$ cat config.mk
export PLATFORM = ihp-sg13g2
export DESIGN_NAME = lcd_ctrl
export DESIGN_NICKNAME = d
export VERILOG_FILES = /design/src/rtl/lcd_ctrl.sv
export SDC_FILE = /design/constraint.sdc
export NUM_CORES = 1
export LEC_CHECK = 0
export ABC_AREA = 1
export BUFFER_PORTS_ARGS = -buffer_cell sg13g2_buf_2
export CAP_MARGIN = 20
export CORE_MARGIN = 25
export CORE_UTILIZATION = 65
export DETAILED_ROUTE_END_ITERATION = 10
export PLACE_DENSITY = 0.88
export SLEW_MARGIN = 10
export SYNTH_ARGS = -nofsm -noshare
export SYNTH_HDL_FRONTEND = slang
export SYNTH_SLANG_ARGS = --single-unit
$ cat constraint.sdc
create_clock -name i_clk -period 4.22 [get_ports i_clk]
set_input_delay 0.422 -clock i_clk [delete_from_list [all_inputs] [get_ports i_clk]]
set_output_delay 0.422 -clock i_clk [all_outputs]
set_load 0.01 [all_outputs]
$ cat src/rtl/lcd_ctrl.sv
// HD44780-style LCD write controller: 4-deep request FIFO, power-up init
// sequence, and a SETUP/EN_HI/HOLD/WAIT timing engine with exact cycle counts.
module lcd_ctrl #(
    parameter int TSU_CYC  = 2,
    parameter int TEN_CYC  = 12,
    parameter int THD_CYC  = 2,
    parameter int TCMD_CYC = 2000,
    parameter int TCLR_CYC = 82000,
    parameter int TPWR_CYC = 750000
) (
    input  logic       i_clk,
    input  logic       i_rstn,
    input  logic       i_req_vld,
    input  logic       i_req_rs,
    input  logic [7:0] i_req_data,
    output logic       o_req_rdy,
    output logic       o_busy,
    output logic       o_init_done,
    output logic       o_lcd_on,
    output logic       o_lcd_en,
    output logic       o_lcd_rs,
    output logic       o_lcd_rw,
    output logic [7:0] o_lcd_data
);

    localparam int MAX_A = (TSU_CYC > TEN_CYC) ? TSU_CYC : TEN_CYC;
    localparam int MAX_B = (THD_CYC > TCMD_CYC) ? THD_CYC : TCMD_CYC;
    localparam int MAX_C = (TCLR_CYC > TPWR_CYC) ? TCLR_CYC : TPWR_CYC;
    localparam int MAX_AB = (MAX_A > MAX_B) ? MAX_A : MAX_B;
    localparam int MAX_P = (MAX_AB > MAX_C) ? MAX_AB : MAX_C;
    localparam int CNT_W = ($clog2(MAX_P + 1) > 20) ? $clog2(MAX_P + 1) : 20;

    typedef enum logic [2:0] {
        S_PWR,
        S_IDLE,
        S_SETUP,
        S_EN_HI,
        S_HOLD,
        S_WAIT
    } state_t;

    state_t             state_q, state_d;
    logic [CNT_W-1:0]   cnt_q, cnt_d;
    logic [1:0]         idx_q, idx_d;
    logic               init_done_q, init_done_d;
    logic               en_q, en_d;
    logic               rs_q, rs_d;
    logic [7:0]         data_q, data_d;
    logic               on_q, on_d;
    logic [3:0][8:0]    mem_q, mem_d;
    logic [1:0]         wr_ptr_q, wr_ptr_d;
    logic [1:0]         rd_ptr_q, rd_ptr_d;
    logic [2:0]         count_q, count_d;

    logic               fifo_full;
    logic               fifo_empty;
    logic               push;
    logic               pop;
    logic [8:0]         head;

    function automatic logic [7:0] init_cmd(input logic [1:0] idx);
        case (idx)
            2'd0:    return 8'h38;
            2'd1:    return 8'h0C;
            2'd2:    return 8'h01;
            default: return 8'h06;
        endcase
    endfunction

    // Clear display / return home need the long post-command wait.
    function automatic logic is_clear(input logic rs, input logic [7:0] d);
        return !rs && (d == 8'h01 || d == 8'h02 || d == 8'h03);
    endfunction

    function automatic logic at_last(input logic [CNT_W-1:0] c, input int len);
        return c == CNT_W'(len - 1);
    endfunction

    assign fifo_full  = (count_q == 3'd4);
    assign fifo_empty = (count_q == 3'd0);
    assign push       = i_req_vld && !fifo_full;
    assign pop        = (state_q == S_IDLE) && init_done_q && !fifo_empty;
    assign head       = mem_q[rd_ptr_q];

    always_comb begin
        mem_d    = mem_q;
        wr_ptr_d = wr_ptr_q;
        rd_ptr_d = rd_ptr_q;
        count_d  = count_q;
        if (push) begin
            mem_d[wr_ptr_q] = {i_req_rs, i_req_data};
            wr_ptr_d        = wr_ptr_q + 2'd1;
        end
        if (pop) begin
            rd_ptr_d = rd_ptr_q + 2'd1;
        end
        case ({push, pop})
            2'b10:   count_d = count_q + 3'd1;
            2'b01:   count_d = count_q - 3'd1;
            default: count_d = count_q;
        endcase
    end

    always_comb begin
        state_d     = state_q;
        cnt_d       = cnt_q + CNT_W'(1);
        idx_d       = idx_q;
        init_done_d = init_done_q;
        en_d        = en_q;
        rs_d        = rs_q;
        data_d      = data_q;
        on_d        = 1'b1;
        case (state_q)
            S_PWR: begin
                if (at_last(cnt_q, TPWR_CYC)) begin
                    state_d = S_SETUP;
                    cnt_d   = '0;
                    idx_d   = 2'd0;
                    rs_d    = 1'b0;
                    data_d  = init_cmd(2'd0);
                end
            end
            S_IDLE: begin
                cnt_d = '0;
                if (pop) begin
                    state_d = S_SETUP;
                    rs_d    = head[8];
                    data_d  = head[7:0];
                end
            end
            S_SETUP: begin
                if (at_last(cnt_q, TSU_CYC)) begin
                    state_d = S_EN_HI;
                    cnt_d   = '0;
                    en_d    = 1'b1;
                end
            end
            S_EN_HI: begin
                if (at_last(cnt_q, TEN_CYC)) begin
                    state_d = S_HOLD;
                    cnt_d   = '0;
                    en_d    = 1'b0;
                end
            end
            S_HOLD: begin
                if (at_last(cnt_q, THD_CYC)) begin
                    state_d = S_WAIT;
                    cnt_d   = '0;
                end
            end
            S_WAIT: begin
                if (at_last(cnt_q, is_clear(rs_q, data_q) ? TCLR_CYC : TCMD_CYC)) begin
                    cnt_d = '0;
                    // During init the next command goes straight to SETUP.
                    if (init_done_q) begin
                        state_d = S_IDLE;
                    end else if (idx_q == 2'd3) begin
                        state_d     = S_IDLE;
                        init_done_d = 1'b1;
                    end else begin
                        state_d = S_SETUP;
                        idx_d   = idx_q + 2'd1;
                        rs_d    = 1'b0;
                        data_d  = init_cmd(idx_q + 2'd1);
                    end
                end
            end
            default: begin
                state_d = S_PWR;
                cnt_d   = '0;
            end
        endcase
    end

    always_ff @(posedge i_clk) begin
        if (!i_rstn) begin
            state_q     <= S_PWR;
            cnt_q       <= '0;
            idx_q       <= 2'd0;
            init_done_q <= 1'b0;
            en_q        <= 1'b0;
            rs_q        <= 1'b0;
            data_q      <= 8'h00;
            on_q        <= 1'b0;
            wr_ptr_q    <= 2'd0;
            rd_ptr_q    <= 2'd0;
            count_q     <= 3'd0;
        end else begin
            state_q     <= state_d;
            cnt_q       <= cnt_d;
            idx_q       <= idx_d;
            init_done_q <= init_done_d;
            en_q        <= en_d;
            rs_q        <= rs_d;
            data_q      <= data_d;
            on_q        <= on_d;
            wr_ptr_q    <= wr_ptr_d;
            rd_ptr_q    <= rd_ptr_d;
            count_q     <= count_d;
        end
    end

    // FIFO storage carries no reset; the pointers alone define validity.
    always_ff @(posedge i_clk) begin
        mem_q <= mem_d;
    end

    assign o_req_rdy   = !fifo_full;
    assign o_busy      = (state_q != S_IDLE) || !fifo_empty;
    assign o_init_done = init_done_q;
    assign o_lcd_on    = on_q;
    assign o_lcd_en    = en_q;
    assign o_lcd_rs    = rs_q;
    assign o_lcd_rw    = 1'b0;
    assign o_lcd_data  = data_q;

endmodule

==> reports/qor.yml, run 1 <==
clk_pin_slew_ps: 30
firstDrtPassIters: 4
portBuffers: 25
max_freq_mhz: 536
start_util: 0.664
synthFlopType: "dfrbpq_1"
dp_hpwl_mm: 10.3
final_nets: 651
area_growth_pct: 15.4
crit_path_start_kind: "register"
clockBufferDepth: 2
postCtsHoldBufs: 0
synth_cells: 519
dieWidth_um: 158
worst_slack_ps: 2350
cts_resized: 0
netlist_top_cells_area: "dfrbpq_1 52%, nand2_1 7.9%, o21ai_1 7.4%"
cts_sinks: 80
syn-cell-area_sq_um: 7520
crit_chain: "nor3_1 > inv_1 > nor3_1 > and3_1 > nand3_1 > nand2_1 > nand4_1 > buf_1 > buf_1 > nor2b_1 > nor2_1"
finalHoldViolCount: 0
grt-busiest-layer: "Metal2"
vdd_ir_drop_max_uv: 3570
slowest_delay_ps: 220
insertedDiodeCount: 0
yosysMostFrequentCell: "nand2_1"
violations: "fanout limit"
cts_setup_buffers: 0
min_period_ps: 1870
nWellTaps: 0
grt_use_metal3: 0.103
finalHoldWorstSlack_ps: 222
finClkSkew_ps: 6.29
cp.arrival_ps: 2070
place_congestion: 0.497
core_sq_um: 11300
grt_pass1_vias: 3608
setup_viol: 0
grt_first_pass_wirelength_mm: 21.7
io_pins: 27
grt_max_degree: 17
p_total_uw: 2120
status: "finished, violations left"
max_cap_violations: 0
fill_cells: 536
power.density_nw_per_um2: 245
final-seq-area_sq_um: 3920
htree_levels: 4
synth_comb_area_leader: "simple AND/OR/NAND/NOR gates"
synth-seq-cells: 80
synthSimpleGateAreaFrac: 0.277
cpMaxStageDelayCell: "nand4_1"
via_per_inst: 5.75
yosysSeqAreaShare: 0.521
synth_xor_area_frac: 0.0116
clockRootBuffer: "buf_4"
dr.first_iter.drc_count: 239
grt_antenna_before_repair: 0
synth_top_area_frac: 0.521
drt_wl_total_mm: 13.1
dieHeight_um: 158
holdPathStages: 1
synth_mux_area_frac: 0
reg2regPathDepth: 11
numCtsBuffers: 17
setup.worst_path.class: "register to register"
ant_nets: 0
final_core_util: 0.765
routedWlPerCell_um: 20.6
crit_fanout: 8
pre_cts_ws_ps: 2410
worst_slew_pin_slew_ps: 329
min_path_type: "input pin to register"
grt_use_total: 0.0771
rsz0062_at_grt: "no"
rows: 28
grtUsagemetal2: 0.218
finalMaxSlewViolations: 0
die_area_sq_um: 24800
drc: 0
synth_compound_area_frac: 0.118
endpoint_kind: "register"
tns_ps: 0
ys_types: 30
vias: 3660
cts_tree: "done"
slew_headroom: 0.869
clkLatencyLatePin_ps: 340
leakage_uw: 0.207
drive_gt1_frac: 0.0863
drv_fanout: 1
multi_input_area_sq_um: 3060
worstPathRequired_ps: 4430
overflow: 0
use_metal4: 0.00149
fin_crit_sh: 0.442
synthTopCellsByCount: "82 x nand2_1, 80 x dfrbpq_1, 64 x inv_1"
syn_avg_cell_area_sq_um: 14.5
ys_warn_count: 1
yosys.area.top_type: "dfrbpq_1"
## flip-flops by register name (all words and copies together), names as in the netlist
name	flops
cnt_q	20
mem_q	36
o_lcd_data	8
o_lcd_rs	1
rd_ptr_q	2
idx_q	2
o_init_done	1
state_q	3
o_lcd_en	1
o_lcd_on	1
count_q	3
wr_ptr_q	2
## through the flow
step | instance area, sq um | instances
after CTS | 8670 | 637
after global routing | 8670 | 637
after detailed placement | 8280 | 620
after floorplan | 8090 | 598
after global placement | 8280 | 620
final | 8670 | 637
## logic make-up after synthesis
group	count (synthesis)
XOR/XNOR	6
flip-flops	80
other	2
AO/OA/AOI/OAI	96
AND/OR/NAND/NOR	249
buffers and inverters	86
## layout make-up
cell class,count,share of cell area
multi-input combinational,351,0.353
timing repair buffer,43,0.0412
tie,81,0.0678
inverter,65,0.0410
clock buffer,17,0.0452
sequential,80,0.452
## per-layer routing
| layer | wire, um | vias up |
|---|---|---|
| Metal5 | 0 | - |
| Metal4 | 661 | 0 |
| Metal3 | 5000 | 122 |
| Metal2 | 7450 | 1631 |
| Metal1 | - | 1907 |
## cell usage in the layout (no fill, tap or decap), types with 9 or more instances in the layout
cell / instances
nand2_1: 82
dfrbpq_1: 80
tiehi: 80
inv_1: 64
o21ai_1: 61
nor2_1: 58
a21oi_1: 30
nor3_1: 30
buf_2: 25
nand3_1: 20
nand2b_1: 20
buf_1: 18
buf_8: 16
nand4_1: 10
nor2b_1: 9
## worst paths after layout
path | slack [ps] | startpoint | end
worst max-delay path | 2350 | cnt_q[18] | o_lcd_data[5]
worst min-delay path | 220 | i_rstn | o_lcd_on
worst max register to register | 2350 | cnt_q[18] | o_lcd_data[5]
worst min register to register | 290 | mem_q[18] | mem_q[18]
## report_power, final
group / internal [uW] / switching [uW]
combinational: 142 / 224
clock: 286 / 190
sequential: 1220 / 62.1
## critical path, delay by kind of cell (launching register included)
kind | cells | cell delay (ps)
buffers and inverters | 3 | 410
DFF | 1 | 210
and+or+nand+nor | 8 | 1110
No activity file was read; power rests on OpenSTA's default activity.
==> inputs of run 2 (changes only) <==
- ABC_AREA: 1 -> 0
- CORE_UTILIZATION: 65 -> 54
- PLACE_DENSITY: 0.88 -> 0.77
- clock period: 4.22 -> 1.68 ns (I/O delays scaled with it)
==> reports/qor.yml, run 2 <==
synth_top_area_frac: 0.501  # -0.0201
rsz0062_at_grt: "no"
final_core_util: 0.632  # -0.133
drt-metal2-wl_mm: 7.45  # unchanged
crit_path_start_kind: "register"
dieWidth_um: 170  # +8.1%
max_freq_mhz: 643  # +20%
reg2reg_to: "o_lcd_data[7]"
grt_first_pass_wirelength_mm: 21.1  # -2.6%
fin_crit_sh: 0.925  # +0.483
hold_path_end: "o_lcd_en"
portBuffers: 25  # unchanged
grt_use_total: 0.0640  # -0.0131
worstHoldStart: "i_rstn"
syn-cell-area_sq_um: 7820  # +4.0%
slew_headroom: 0.871  # +0.00178
min_period_ps: 1550  # -311 ps
place_congestion: 0.469  # -5.8%
yosysMostFrequentCell: "dfrbpq_1"
ys_types: 36  # +20%
drc: 0  # unchanged
vdd_ir_drop_max_uv: 11200  # +210%
largest_register: "mem_q"
yosys.area.top_type: "dfrbpq_1"
routedWlPerCell_um: 24.2  # +18%
start_util: 0.558  # -0.105
violations: "fanout limit"
most-common-layout-cells: "80 x dfrbpq_1, 80 x tiehi, 39 x nor2_1"
io_pins: 27  # unchanged
reg2regPathDepth: 7  # -4
leakage_uw: 0.366  # +77%
clk_pin_slew_ps: 30  # about the same
r2r_start: "cnt_q[11]"
dp_hpwl_mm: 10.0  # -2.5%
wl_metal3_mm: 5.00  # +0.16%
clkLatencyLatePin_ps: 330  # about the same
final_nets: 547  # -16%
cp.arrival_ps: 1750  # -320 ps
core_sq_um: 14000  # +24%
nWellTaps: 0  # unchanged
ant_nets: 0  # unchanged
cpMaxStageDelayCell: "nor4_2"
synthTopCellsByCount: "80 x dfrbpq_1, 40 x nor2_1, 37 x mux2_1"
wl_metal4_um: 464  # -30%
finalHoldViolCount: 0  # unchanged
clockBufferDepth: 2  # unchanged
finClkSkew_ps: 3.80  # -2.49 ps
power.density_nw_per_um2: 589  # +140%
drt_wl_total_mm: 12.9  # -1.4%
numCtsBuffers: 17  # unchanged
finalInstanceArea_sq_um: 8860  # +2.2%
placed_area_sq_um: 8440  # +1.9%
ys_warn_count: 1  # unchanged
insertedDiodeCount: 0  # unchanged
tns_ps: 0  # unchanged
slowest_delay_ps: 300  # +80 ps
synth-seq-cells: 80  # unchanged
synth_cells: 418  # -19%
drive_gt1_frac: 0.101  # +0.0150
vias: 3222  # -12%
min_path_type: "input pin to register"
via_per_inst: 6.05  # +5.2%
holdPathStages: 2  # +1
crit_chain: "nor4_2 > and3_1 > a21oi_1 > nor4_2 > buf_2 > o21ai_1 > o21ai_1"
largest_reg_flops: 36  # unchanged
r2r_setup_slack_ps: 130  # -2230 ps
fill_cells: 710  # +32%
worst_slew_pin_slew_ps: 325  # -4.46 ps
clockRootBuffer: "buf_4"
grt_pass1_vias: 3266  # -9.5%
firstDrtPassIters: 4  # unchanged
max_cap_violations: 0  # unchanged
yosysSeqAreaShare: 0.501  # -0.0201
area_growth_pct: 13.3
endpoint_kind: "register"
cts_tree: "done"
syn_avg_cell_area_sq_um: 18.7  # +29%
synthFlopType: "dfrbpq_1"
netlist_top_cells_area: "dfrbpq_1 50%, mux2_1 8.6%, mux4_1 4.4%"
dieHeight_um: 170  # +8.1%
grt_antenna_before_repair: 0  # unchanged
drv_fanout: 1  # unchanged
rows: 31  # +11%
status: "finished, violations left"
worstPathRequired_ps: 1880  # -2550 ps
grt_max_degree: 17  # unchanged
overflow: 0  # unchanged
htree_levels: 4  # unchanged
setup.worst_path.class: "register to register"
die_area_sq_um: 29000  # +17%
cts_sinks: 80  # unchanged
crit_fanout: 6  # -2
setup_viol: 0  # unchanged
dr.first_iter.drc_count: 163  # -32%
finalMaxSlewViolations: 0  # unchanged
-- run 2: what timing repair did --
action                                  in CTS  in global routing
resized for setup                            0                  2
endpoints found under the setup margin       0                  2
hold buffers                                 0                  0
setup buffers                                0                  2
-- run 2: metrics by stage --
step	hold WS [ps]	std cells	total power, uW	setup WS [ps]
after global placement	291	514	4020	212
final	41.1	533	5220	126
after floorplan	200	497	3860	318
after CTS	33.1	531	5250	121
after global routing	23.0	533	5450	5.15
after detailed placement	290	514	4060	151
-- run 2: layer usage --
layer	GRT usage	share of wire	up-vias
Metal3	0.0889	0.39	74
Metal2	0.177	0.58	1464
Metal1	-	-	1684
Metal5	0	0	-
Metal4	0.000469	0.036	0
-- run 2: critical path: cells and delay by family (launching register included) --
kind | cells | cell delay (ps)
AOI/OAI and AO/OA | 3 | 310
buffers and inverters | 1 | 190
DFF | 1 | 210
and+or+nand+nor | 3 | 700
-- run 2: cell families (layout without fill, tap and decap cells) --
kind of cell,Yosys count,after routing,synth area share
AO/OA/AOI/OAI,52,52,0.0650
flip-flops,80,80,0.501
AND/OR/NAND/NOR,164,164,0.196
buffers and inverters,48,84,0.0580
other,2,81,0.00186
multiplexers,46,46,0.130
XOR/XNOR,26,26,0.0483
-- run 2: where the power goes --
group | switching, uW | total (uW) | internal [uW]
sequential | 171 | 3280 | 3110
clock | 467 | 1180 | 717
combinational | 365 | 757 | 391
total | 1000 | 5220 | 4220
-- run 2: area by class of cell --
type / instances / area [sq um] / area share
flip-flops and latches: 80 / 3920 / 0.442
multi-input cells: 288 / 3450 / 0.389
tie cells: 81 / 588 / 0.0664
repair buffers: 54 / 443 / 0.0500
clock buffers: 17 / 392 / 0.0442
inverters: 13 / 70.8 / 0.00799
-- run 2: how the worst max path moves through the flow --
| stage | endpoint | start | slack [ps] |
|---|---|---|---|
| floorplan | o_lcd_data[3] | o_lcd_data[7] | 320 |
| global placement | o_lcd_data[2] | o_lcd_data[7] | 210 |
| detailed placement | o_lcd_data[3] | cnt_q[8] | 150 |
| CTS | cnt_q[19] | cnt_q[2] | 120 |
| global route | o_lcd_data[3] | o_lcd_data[7] | 5 |
| finish | o_lcd_data[7] | cnt_q[11] | 130 |
==> inputs of run 3 (changes only) <==
- CORE_MARGIN: 25 -> 20
- CORE_UTILIZATION: 54 -> 65
- PLACE_DENSITY: 0.77 -> 0.89
- clock period: 1.68 -> 1.93 ns (I/O delays scaled with it)
==> reports/qor.yml, run 3 (synthesized netlist as in run 2, its figures left out) <==
status: "finished, violations left"
violations: "fanout limit"
drive_gt1_frac: 0.0970  # -0.00436
grt_pass1_vias: 3237  # -0.89%
die_area_sq_um: 22400  # -23%
finClkSkew_ps: 6.28  # +2.48 ps
min_path_type: "input pin to register"
hold_path_end: "mem_q[11]"
insertedDiodeCount: 0  # unchanged
power.density_nw_per_um2: 518  # -12%
cts_tree: "done"
wl_metal3_mm: 5.20  # +4.0%
cts_resized: 0  # unchanged
endpoint_kind: "register"
setup_viol: 0  # unchanged
grt_use_total: 0.0817  # +0.0177
worstPathRequired_ps: 2130  # +250 ps
dr.first_iter.drc_count: 182  # +12%
place_congestion: 0.474  # +1.2%
leakage_uw: 0.223  # -39%
topRoutingLayerUsed: "Metal4"
firstDrtPassIters: 4  # unchanged
grt_first_pass_wirelength_mm: 20.3  # -4.2%
max_cap_violations: 0  # unchanged
drc: 0  # unchanged
grt_max_degree: 17  # unchanged
nWellTaps: 0  # unchanged
most-common-layout-cells: "80 x dfrbpq_1, 80 x tiehi, 40 x nor2_1"
tns_ps: 0  # unchanged
multi_input_area_sq_um: 3430  # -0.42%
dieWidth_um: 150  # -12%
worst_slew_pin_slew_ps: 424  # +99.8 ps
fill_cells: 494  # -30%
start_util: 0.675  # +0.117
final_nets: 540  # -1.3%
cpMaxStageDelayCell: "dfrbpq_1"
finalHoldViolCount: 0  # unchanged
slowest_delay_ps: 240  # -60 ps
rows: 28  # -9.7%
largest_register: "mem_q"
grt_antenna_before_repair: 0  # unchanged
htree_levels: 4  # unchanged
drt_wl_total_mm: 12.8  # -0.94%
r2r_start: "cnt_q[14]"
wl_metal4_um: 511  # +10%
portBuffers: 25  # unchanged
routedWlPerCell_um: 24.3  # +0.38%
clockRootBuffer: "buf_4"
numCtsBuffers: 17  # unchanged
postCtsHoldBufs: 0  # unchanged
worst_path_most_repeated_cell: "nor3_1"
drt-metal2-wl_mm: 7.08  # -4.9%
worstHoldStart: "i_req_data[2]"
crit_chain: "nand4_1 > nor4_1 > a21oi_1 > nor4_2 > buf_1 > nor3_1 > nor3_1"
dp_hpwl_mm: 9.74  # -2.9%
max_freq_mhz: 619  # -3.7%
cp.arrival_ps: 1820  # +70 ps
clkLatencyLatePin_ps: 340  # about the same
pre_cts_ws_ps: 345  # +195 ps
vias: 3204  # -0.56%
overflow: 0  # unchanged
cts_setup_buffers: 0  # unchanged
crit_fanout: 8  # +2
io_pins: 27  # unchanged
clk_pin_slew_ps: 40  # about the same
dieHeight_um: 150  # -12%
via_per_inst: 6.09  # +0.76%
vdd_ir_drop_max_uv: 8380  # -25%
clockBufferDepth: 2  # unchanged
setup.worst_path.class: "register to register"
holdPathStages: 2  # unchanged
slew_headroom: 0.831  # -0.0398
reg2reg_to: "o_lcd_data[2]"
cts_sinks: 80  # unchanged
final-seq-area_sq_um: 3920  # unchanged
ant_nets: 0  # unchanged
core_sq_um: 11600  # -17%
r2r_setup_slack_ps: 320  # +190 ps
finalMaxSlewViolations: 0  # unchanged
worst_slack_ps: 315  # +190 ps
largest_reg_flops: 36  # unchanged
crit_path_start_kind: "register"
reg2regPathDepth: 7  # unchanged
fin_crit_sh: 0.837  # -0.0885
area_growth_pct: 12.4
rsz0062_at_grt: "no"
min_period_ps: 1610  # +60.5 ps
drv_fanout: 1  # unchanged
## run 3: cell types whose count changed in the layout (fill, tap and decap cells not counted), sizes merged
cell | before | now
buf | 71 | 64
## run 3: area by class of cell
type,count,share of cell area
clock buffers,17,0.0446
inverters,13,0.00805
multi-input cells,288,0.390
flip-flops and latches,80,0.446
tie cells,81,0.0669
repair buffers,47,0.0444
## run 3: how the worst max path moves through the flow
stage | from | endpoint | slack (ps)
2_1_floorplan | o_lcd_data[7] | o_lcd_data[3] | 570
5_1_grt | cnt_q[12] | o_lcd_data[2] | 190
4_1_cts | o_lcd_data[7] | o_lcd_data[2] | 340
3_5_place_dp | o_lcd_data[7] | o_lcd_data[2] | 350
3_3_place_gp | o_lcd_data[7] | o_lcd_data[3] | 360
6_report | cnt_q[14] | o_lcd_data[2] | 320
## run 3: per-stage QoR
stage | utilization | area (sq um) | hold slack (ps) | power [uW] | std cells
2_1_floorplan | - | 8390 | 225 | 3360 | 497
6_report | 0.759 | 8790 | 68.0 | 4550 | 526
3_3_place_gp | 0.725 | 8400 | 289 | 3490 | 509
3_5_place_dp | 0.725 | 8400 | 301 | 3530 | 509
4_1_cts | 0.759 | 8790 | 56.9 | 4570 | 526
5_1_grt | 0.759 | 8790 | 37.2 | 4720 | 526
## run 3: report_power, final
part           switching, uW  total, uW  internal, uW
logic                    329        664           335
registers                144       2850          2710
clock network            413       1040           625
## run 3: per-layer routing
metal   track usage  vias up
Metal5            0        -
Metal1            -     1663
Metal2        0.219     1438
Metal4      0.00146        0
Metal3        0.119      103
## run 3: worst max-delay path: cells and delay by family (launching register included)
family | cells | cell delay [ps]
AOI/OAI and AO/OA | 1 | 220
buffers and inverters | 1 | 200
DFF | 1 | 240
and+or+nand+nor | 5 | 820
